[config.mk]
export PLATFORM = asap7
export DESIGN_NAME = baud_tick_gen
export DESIGN_NICKNAME = d
export VERILOG_FILES = /design/src/rtl/baud_pkg.sv /design/src/rtl/baud_div_reg.sv /design/src/rtl/baud_tick_gen.sv
export SDC_FILE = /design/constraint.sdc
export NUM_CORES = 1
export LEC_CHECK = 0
export ABC_AREA = 0
export BUFFER_PORTS_ARGS = -buffer_cell BUFx2_ASAP7_75t_R
export CELL_PAD_IN_SITES_DETAIL_PLACEMENT = 1
export CELL_PAD_IN_SITES_GLOBAL_PLACEMENT = 1
export CORE_UTILIZATION = 42
export CORNER = WC
export CTS_BUF_LIST = BUFx8_ASAP7_75t_R
export CTS_CLUSTER_SIZE = 12
export DETAILED_ROUTE_END_ITERATION = 10
export PLACE_DENSITY = 0.91
export SETUP_SLACK_MARGIN = 30.0
export SLEW_MARGIN = 10
export SYNTH_ARGS = -nofsm -noshare
export SYNTH_HDL_FRONTEND = slang
export SYNTH_SLANG_ARGS = --single-unit
export TNS_END_PERCENT = 20
[constraint.sdc]
# times in ps, capacitances in fF
create_clock -name clk -period 470 [get_ports clk]
set_input_delay 0 -clock clk [delete_from_list [all_inputs] [get_ports clk]]
set_output_delay 0 -clock clk [all_outputs]
set_load 10 [all_outputs]
[src/rtl/baud_pkg.sv]
// ---------------------------------------------------------------------------
// baud_pkg
//
// Shared constants and types for the UART baud-rate tick generator.
//   DIV_W       - default width of the divisor and of the cycle counter
//   OVS         - default number of oversample ticks per bit tick
//   FRAC_W      - default width of the fractional accumulator (only used
//                 when the build defines BAUD_FRAC_EN)
//   DEFAULT_DIV - default divisor loaded at reset (period = DEFAULT_DIV + 1)
//   baud_div_t  - divisor type at the default width
//   ovs_cnt_width() - width of the oversample counter, never below 1 bit
// ---------------------------------------------------------------------------
package baud_pkg;

    localparam int DIV_W       = 16;
    localparam int OVS         = 16;
    localparam int FRAC_W      = 4;
    localparam int DEFAULT_DIV = 100;

    typedef logic [DIV_W-1:0] baud_div_t;

    // An OVS of 1 still needs a 1-bit counter so the port-free logic
    // below stays well formed; it simply never leaves 0.
    function automatic int ovs_cnt_width(input int ovs);
        return (ovs > 1) ? $clog2(ovs) : 1;
    endfunction

endpackage

[src/rtl/baud_div_reg.sv]
// ---------------------------------------------------------------------------
// baud_div_reg
//
// Pending/active divisor register for the baud tick generator. A write
// lands in a pending register; the active divisor is only replaced when
// the counter logic signals an apply event (period boundary or phase
// clear), so the divisor never changes in the middle of a period.
//
// Optional feature: BAUD_FRAC_EN adds a fractional divisor that travels
// alongside the integer divisor through the same pending/apply path.
//
// Ports:
//   clk          in   clock
//   reset        in   synchronous, active-high
//   apply        in   boundary event: pending divisor becomes active
//   div_wr       in   single-cycle write strobe
//   div_in       in   [DIV_W]  divisor to write
//   frac_in      in   [FRAC_W] fractional divisor (BAUD_FRAC_EN only)
//   frac_cur     out  [FRAC_W] active fractional divisor (BAUD_FRAC_EN only)
//   cur_div      out  [DIV_W]  active divisor
//   div_pending  out  a written divisor has not yet been applied
// ---------------------------------------------------------------------------
module baud_div_reg #(
    parameter int DIV_W       = baud_pkg::DIV_W,
    parameter int DEFAULT_DIV = baud_pkg::DEFAULT_DIV
`ifdef BAUD_FRAC_EN
    ,
    parameter int FRAC_W      = baud_pkg::FRAC_W
`endif
) (
    input  logic              clk,
    input  logic              reset,
    input  logic              apply,
    input  logic              div_wr,
    input  logic [DIV_W-1:0]  div_in,
`ifdef BAUD_FRAC_EN
    input  logic [FRAC_W-1:0] frac_in,
    output logic [FRAC_W-1:0] frac_cur,
`endif
    output logic [DIV_W-1:0]  cur_div,
    output logic              div_pending
);

    import baud_pkg::*;

    logic [DIV_W-1:0]  pend_div;
`ifdef BAUD_FRAC_EN
    logic [FRAC_W-1:0] pend_frac;
`endif

    // The apply uses the value that was pending before this edge. A write
    // arriving on the same edge as an apply is therefore kept pending for
    // the following boundary instead of slipping straight into cur_div.
    always_ff @(posedge clk) begin
        if (reset) begin
            cur_div     <= DIV_W'(DEFAULT_DIV);
            pend_div    <= '0;
            div_pending <= 1'b0;
`ifdef BAUD_FRAC_EN
            frac_cur    <= '0;
            pend_frac   <= '0;
`endif
        end else begin
            if (apply && div_pending) begin
                cur_div  <= pend_div;
`ifdef BAUD_FRAC_EN
                frac_cur <= pend_frac;
`endif
            end
            if (div_wr) begin
                pend_div    <= div_in;
`ifdef BAUD_FRAC_EN
                pend_frac   <= frac_in;
`endif
                div_pending <= 1'b1;
            end else if (apply) begin
                div_pending <= 1'b0;
            end
        end
    end

endmodule

[src/rtl/baud_tick_gen.sv]
// ---------------------------------------------------------------------------
// baud_tick_gen
//
// Programmable baud-rate tick generator for the UART TX/RX shift engines.
// A cycle counter runs 0..term and emits a one-cycle oversample tick on the
// terminal count; every OVS oversample ticks a bit tick is emitted together
// with the oversample tick. The divisor can be reloaded at run time (taking
// effect at the next period boundary) and sync_clear re-aligns the phase,
// e.g. on an RX start-bit edge.
//
// Optional feature: BAUD_FRAC_EN adds a fractional divisor. An FRAC_W-bit
// accumulator adds frac_cur at every wrap; a carry stretches the following
// period by one cycle, giving an average period of
// cur_div + 1 + frac_cur / 2^FRAC_W cycles.
//
// Parameters: DIV_W, OVS (>= 1), DEFAULT_DIV, FRAC_W (BAUD_FRAC_EN only)
//
// Ports:
//   clk          in   clock
//   reset        in   synchronous, active-high
//   enable       in   low: counters hold, both ticks are 0
//   sync_clear   in   restart tick phase, applies any pending divisor
//   div_wr       in   single-cycle divisor write strobe
//   div_in       in   [DIV_W]  new divisor (period = div_in + 1)
//   frac_in      in   [FRAC_W] fractional divisor (BAUD_FRAC_EN only)
//   ovs_tick     out  oversample tick, one cycle wide
//   bit_tick     out  bit tick, one cycle wide, coincident with ovs_tick
//   div_pending  out  a written divisor has not yet taken effect
//   cur_div      out  [DIV_W]  active divisor
// ---------------------------------------------------------------------------
module baud_tick_gen #(
    parameter int DIV_W       = baud_pkg::DIV_W,
    parameter int OVS         = baud_pkg::OVS,
    parameter int DEFAULT_DIV = baud_pkg::DEFAULT_DIV
`ifdef BAUD_FRAC_EN
    ,
    parameter int FRAC_W      = baud_pkg::FRAC_W
`endif
) (
    input  logic              clk,
    input  logic              reset,
    input  logic              enable,
    input  logic              sync_clear,
    input  logic              div_wr,
    input  logic [DIV_W-1:0]  div_in,
`ifdef BAUD_FRAC_EN
    input  logic [FRAC_W-1:0] frac_in,
`endif
    output logic              ovs_tick,
    output logic              bit_tick,
    output logic              div_pending,
    output logic [DIV_W-1:0]  cur_div
);

    import baud_pkg::*;

    localparam int OVS_CW = ovs_cnt_width(OVS);
    localparam logic [OVS_CW-1:0] OVS_LAST = OVS_CW'(OVS - 1);

    // With the fractional stretch the terminal count can reach
    // cur_div + 1, so the counter gets one extra bit to hold it.
`ifdef BAUD_FRAC_EN
    localparam int CNT_W = DIV_W + 1;
`else
    localparam int CNT_W = DIV_W;
`endif

    logic [CNT_W-1:0]  cnt;
    logic [CNT_W-1:0]  term;
    logic [OVS_CW-1:0] ovs_cnt;
    logic              wrap;
    logic              apply;

`ifdef BAUD_FRAC_EN
    logic [FRAC_W-1:0] frac_cur;
    logic [FRAC_W-1:0] frac_acc;
    logic [FRAC_W:0]   acc_sum;
    logic              long_period;

    assign term    = {1'b0, cur_div} + {{DIV_W{1'b0}}, long_period};
    assign acc_sum = {1'b0, frac_acc} + {1'b0, frac_cur};
`else
    assign term = cur_div;
`endif

    // Ticks come only from registered state and enable, never from div_wr.
    assign wrap     = enable && (cnt == term);
    assign ovs_tick = wrap;
    assign bit_tick = wrap && (ovs_cnt == OVS_LAST);

    // The divisor may only change where the counter restarts from 0.
    assign apply = sync_clear || wrap;

    baud_div_reg #(
        .DIV_W       (DIV_W),
        .DEFAULT_DIV (DEFAULT_DIV)
`ifdef BAUD_FRAC_EN
        ,
        .FRAC_W      (FRAC_W)
`endif
    ) u_div_reg (
        .clk         (clk),
        .reset       (reset),
        .apply       (apply),
        .div_wr      (div_wr),
        .div_in      (div_in),
`ifdef BAUD_FRAC_EN
        .frac_in     (frac_in),
        .frac_cur    (frac_cur),
`endif
        .cur_div     (cur_div),
        .div_pending (div_pending)
    );

    // sync_clear outranks enable so the RX can re-align even while the
    // generator is otherwise paused.
    always_ff @(posedge clk) begin
        if (reset) begin
            cnt     <= '0;
            ovs_cnt <= '0;
        end else if (sync_clear) begin
            cnt     <= '0;
            ovs_cnt <= '0;
        end else if (!enable) begin
            cnt     <= cnt;
            ovs_cnt <= ovs_cnt;
        end else if (cnt == term) begin
            cnt     <= '0;
            ovs_cnt <= (ovs_cnt == OVS_LAST) ? '0 : ovs_cnt + 1'b1;
        end else begin
            cnt     <= cnt + 1'b1;
        end
    end

`ifdef BAUD_FRAC_EN
    // The carry out of the accumulator at a wrap lengthens only the
    // period that starts at that wrap.
    always_ff @(posedge clk) begin
        if (reset || sync_clear) begin
            frac_acc    <= '0;
            long_period <= 1'b0;
        end else if (wrap) begin
            frac_acc    <= acc_sum[FRAC_W-1:0];
            long_period <= acc_sum[FRAC_W];
        end
    end
`endif

endmodule
==> results of run 1 <==
## state kept, by name, indices dropped and copies added, names as in the netlist
register / count
cnt: 16
ovs_cnt: 4
u_div_reg.cur_div: 16
u_div_reg.div_pending: 1
u_div_reg.pend_div: 16
## final cells by class
type,count,share of cell area [%]
Clock buffer,5,1.98
Clock inverter,3,0.461
Inverter,39,3.99
Multi-Input combinational cell,156,37.9
Sequential cell,53,34.9
Tap cell,68,4.48
Timing Repair Buffer,92,16.2
## worst max-delay path by stage
stage,end,slack [ps],start
6_report,bit_tick,-18,cnt[3]$_SDFFE_PP0P_
2_1_floorplan,cnt[14]$_SDFFE_PP0P_,-41,cnt[4]$_SDFFE_PP0P_
3_3_place_gp,cnt[14]$_SDFFE_PP0P_,-0.1,cnt[4]$_SDFFE_PP0P_
3_5_place_dp,cnt[14]$_SDFFE_PP0P_,-10,cnt[4]$_SDFFE_PP0P_
4_1_cts,bit_tick,-15,u_div_reg.cur_div[5]$_SDFFE_PP1P_
5_1_grt,bit_tick,-30,cnt[3]$_SDFFE_PP0P_
## through the flow
step                area [um2]  setup WS, ps  hold WS (ps)  util [%]  std cells
global route              44.2         -30.3          1.19      51.9        416
detailed placement        40.1         -9.59          45.5      47.0        374
finish                    44.2         -17.7          2.01      51.9        416
global placement          40.1        -0.116          45.0      47.0        374
CTS                       43.5         -14.9          2.56      51.1        410
floorplan                 36.7         -40.7          8.77         -        287
## cells in the final DEF (no fill, tap or decap), drive strengths merged, types with 8 or more instances in the layout
master / synthesis / final
OA211: 29 / 29
AO21: 20 / 20
BUF: 40 / 97
XOR2: 18 / 18
DFFHQN: 53 / 53
OAI21: 8 / 8
NAND2: 24 / 25
OR3: 13 / 13
INV: 39 / 42
AND3: 16 / 16
## repair_timing
item                       4_1_cts  5_1_grt
setup endpoints to repair       31       27
resized for setup               13        7
hold endpoints to repair        20        0
setup buffers                    8        4
gates cloned                     0        2
pin swaps                       16       14
hold buffers                    20        0
## tightest hold or removal path, delay by kind of cell
family	cells	cell delay [ps]
AOI/OAI and AO/OA	1	46
buffers and inverters	2	49
## routing by layer
metal / GRT usage (%) / wire length, um
M2: 14.7 / 286
M3: 17.3 / 423
M4: 2.15 / 48
M5: 1.93 / 22
M6: 0 / 0
M7: 0 / 0
## report_power, final
group          switching, uW  leakage (uW)  internal [uW]
combinational           21.5         0.406           18.0
sequential              3.22         0.144            110
clock                   34.9        0.0193           30.3
total                   59.6         0.569            158
## kinds of logic after synthesis
group,after synthesis
flip-flops,53
buffers and inverters,79
AO/OA/AOI/OAI,59
XOR/XNOR,23
AND/OR/NAND/NOR,73
==> metrics.txt, run 1 <==
initial core utilization 43.0%; Reg2Reg Launch Point cnt[3]$_SDFFE_PP0P_; Synth Instances 287; min-delay worst type in2reg; global placer's final weighted congestion 0.570; fill cell count 584; Final Hold Fails 0; I/O Pins 40; post-synthesis adder-cell area fraction 0%; final setup TNS -34.0 ps; clock latency at the later pin of the worst-skew pair just over 70 ps; Ys Warns 1; ranking of synthesized cells by area DFFHQNx1 42%, OA211x2 9.2%, BUFx2 8.0%; maximum clock insertion buffer count 2; Reg clk slew, reported paths 30 ps; CTS Root Cell BUFx8; simple-gate share of the synthesized area approximately 18%; largest family of logic cells by synthesized area simple AND/OR/NAND/NOR gates; Vias 2,572; Min-Delay Endpoint u_div_reg.pend_div[1]$_SDFFE_PP0P_; Register Area 15.5 um2; number of cells on the critical path 8; MaxCap Viol Count 0; delay-heaviest family, CP simple AND/OR/NAND/NOR gates; vias in the first global route around 2,600; crit start category register; share of cells above drive strength 1 48.3%; TritonCTS clock tree done; routed wire length 780 um; Die Y 11.3 um; critical path endpoint category output port; Crit path largest cell delay between 80 and 90 ps; multi-input logic area 16.8 um2; fin nets 368; top post-synthesis cells by count 53 x DFFHQNx1, 40 x BUFx2, 39 x INVx1; status complete, but fails checks; Seq/Total Area, Yosys 42.2%; htree depth 2; Slew Limit Fails 0; Clock Sinks 53; cells on worst reg2reg path 7; hold depth 3; maximum vdd ir drop 1.50 mV; Slowest cell on crit path DFFHQNx1; Fmax 2050 MHz; Routed WL per cell 1.88 um; endpoints failing setup 2; Initial DRC Count 53; area delta synth->final 20.7%; normalized max-slew margin 27.4%; Worst Path Required 470 ps; Period minus WS final 488 ps; die area roughly 130 um2; aggregate global routing overflow 0; number of remaining DRC errors 0; ys flop type DFFHQNx1; first-pass GRT wire length about 1200 um; crit path max fanout 2; core area 85.3 um2; die width between 10 and 15 um; PwrDens 4940 nW/um2; Pre-antenna DRT Iters 3; Pwr Total approximately 220 uW; Avg Synthesized Cell Area 0.128 um2; count leader, synth DFFHQNx1; FF-to-FF End cnt[14]$_SDFFE_PP0P_; RSZ-0062 raised after global routing true; Mapped Nets 308; worst clock skew between 4 and 5 ps; gr usage total between 7 and 8%; cts bufs inserted 5; crit path kind reg2out; Synth top area share 42.2%; xor/xnor cell area share of the yosys netlist 10.1%; Yosys reg bits 53; worst path cell trace BUFx3 > XNOR2x2 > NAND2x1 > OR4x1 > OR3x1 > OR5x1 > INVx1 > BUFx6f; largest area contributor in the netlist DFFHQNx1; asr flop ratio synth 0%; # rows 34; CP Buf/Inv Count 3; failing checks negative setup slack; diode count 0; Post-DRT Antenna Nets 0; period utilization 104%; # port buffers 39; flop2flop setup slack -16 ps; Vias/cell a little over 6; post-synthesis cell area 36.6 um2; Lkg Pwr 0.569 uW; worst hold start div_in[1]; Compound-Gate Fraction of Synth Area 17.2%; WP data arrival around 490 ps; HPWL after detailed placement just over 500 um; worst setup margin -17.7 ps; Netlist cell types 19; Worst-Margin Slew 232 ps; largest net degree at the start of global routing 33
Note: power is estimated with default switching activity, not from simulation.
==> run 2: changes to the inputs <==
- SKIP_CTS_REPAIR_TIMING: unset -> 1
==> metrics.txt, run 2 (same netlist as run 1, synthesis figures left out) <==
MaxCap Viol Count 0 (unchanged); most common cell after layout, fill and taps aside BUFx2; WP data arrival 488 ps (about the same); HPWL after detailed placement 515 um (unchanged); worst clock skew 4.40 ps (+0.127 ps); aggregate global routing overflow 0 (unchanged); critical path endpoint category output port; Period minus WS final 488 ps (+0.263 ps); multi-input logic area 16.9 um2 (+0.87%); placed instance count 374 (unchanged); period utilization 104% (about the same); crit path max fanout 3 (+1); hold slack 2.34 ps (+0.330 ps); I/O Pins 40 (unchanged); leading registers by flop count cnt x16, u_div_reg.cur_div x16, u_div_reg.pend_div x16; normalized max-slew margin 27.5% (+0.063 points); Final Hold Fails 0 (unchanged); RSZ-0062 raised after global routing true; maximum clock insertion buffer count 2 (unchanged); pre-CTS setup slack -9.59 ps (unchanged); worst setup margin -18.0 ps (-0.263 ps); # port buffers 39 (unchanged); htree depth 2 (unchanged); routed wire length 789 um (+1.2%); number of remaining DRC errors 0 (unchanged); Initial DRC Count 45 (-15%); area delta synth->final 20.8% (about the same); Worst-Margin Slew 232 ps (-0.200 ps); die area 129 um2 (unchanged); PwrDens 4940 nW/um2 (about the same); Vias/cell 6.26 (+1.2%); core area 85.3 um2 (unchanged); Vias 2,603 (+1.2%); first-pass GRT wire length 1090 um (-10%); Die Y 11.3 um (unchanged); fill cell count 583 (-0.17%); Post-DRT Antenna Nets 0 (unchanged); # rows 34 (unchanged); Worst Path Required 470 ps (about the same); commonest non-fill, non-tap cells in the layout 82 x BUFx2, 53 x DFFHQNx1, 36 x INVx1, 29 x OA211x2, 23 x NAND2x1; endpoints failing setup 3 (+1); largest net degree at the start of global routing 33 (unchanged); Register Area 15.5 um2 (unchanged); Slew Limit Fails 0 (unchanged); clock latency at the later pin of the worst-skew pair 71 ps (about the same); die width 11.3 um (unchanged); Pre-antenna DRT Iters 4 (+1); Pwr Total 219 uW (about the same); Clock Sinks 53 (unchanged); global placer's final weighted congestion 0.570 (unchanged); share of cells above drive strength 1 48.3% (unchanged); crit path kind reg2out; crit start category register; failing checks negative setup slack; fin cells 416 (unchanged); gr usage total 6.73% (-0.79 points); Fmax 2050 MHz (about the same); Routed WL per cell 1.90 um (+1.2%); CTS Root Cell BUFx8; status complete, but fails checks; vias in the first global route 2,444 (-6.2%); diode count 0 (unchanged); cts bufs inserted 5 (unchanged); TritonCTS clock tree done; initial core utilization 43.0% (unchanged); Reg clk slew, reported paths 29 ps (about the same); fin nets 368 (unchanged); min-delay worst type in2reg; maximum vdd ir drop 1.59 mV (+5.9%); Lkg Pwr 0.568 uW (-0.30%)
-- run 2: critical path, cell delays in order, from the launching register on --
cell and delay (ps):
DFFHQNx1 84, BUFx3 36, XNOR2x2 44, NAND2x1 13, OR4x1 68, OR3x1 54, OR5x1 61, INVx1 20
BUFx6f 36
-- run 2: final cells by class --
type,count,share of cell area (%)
Clock inverter,3,0.461
Sequential cell,53,34.9
Clock buffer,5,1.98
Timing Repair Buffer,91,15.9
Multi-Input combinational cell,157,38.2
Tap cell,68,4.48
Inverter,39,3.99
-- run 2: per-layer routing --
metal	track usage, %	share of wire, %	wire length [um]
M2	13.4	38	297
M3	14.8	53	418
M4	2.22	5.4	43
M5	2.10	3.8	30
M6	0	0	0
M7	0	0	0
-- run 2: power by group --
| part | switching (uW) | internal (uW) | total, uW | leakage [uW] |
|---|---|---|---|---|
| clock | 34.8 | 30.3 | 65.1 | 0.0193 |
| sequential | 3.19 | 110 | 114 | 0.144 |
| combinational | 21.5 | 18.1 | 40.0 | 0.405 |
-- run 2: through the flow --
stage / TNS, ps / util [%] / instance area, um2
after floorplan: -227 / - / 36.7
after global placement: -0.116 / 47.0 / 40.1
after detailed placement: -9.59 / 47.0 / 40.1
after CTS: -119 / 48.3 / 41.2
after global routing: -96.9 / 51.9 / 44.3
final: -31.2 / 51.9 / 44.3
-- run 2: final timing paths --
kind | start | to | slack [ps] | cells after the start
worst min register to register | ovs_cnt[2]$_SDFFE_PP0P_ | ovs_cnt[2]$_SDFFE_PP0P_ | 106 | 2
worst min-delay path | div_in[1] | u_div_reg.pend_div[1]$_SDFFE_PP0P_ | 2 | 3
worst max-delay path | cnt[3]$_SDFFE_PP0P_ | bit_tick | -18 | 8
worst max register to register | cnt[4]$_SDFFE_PP0P_ | cnt[14]$_SDFFE_PP0P_ | -1 | 6
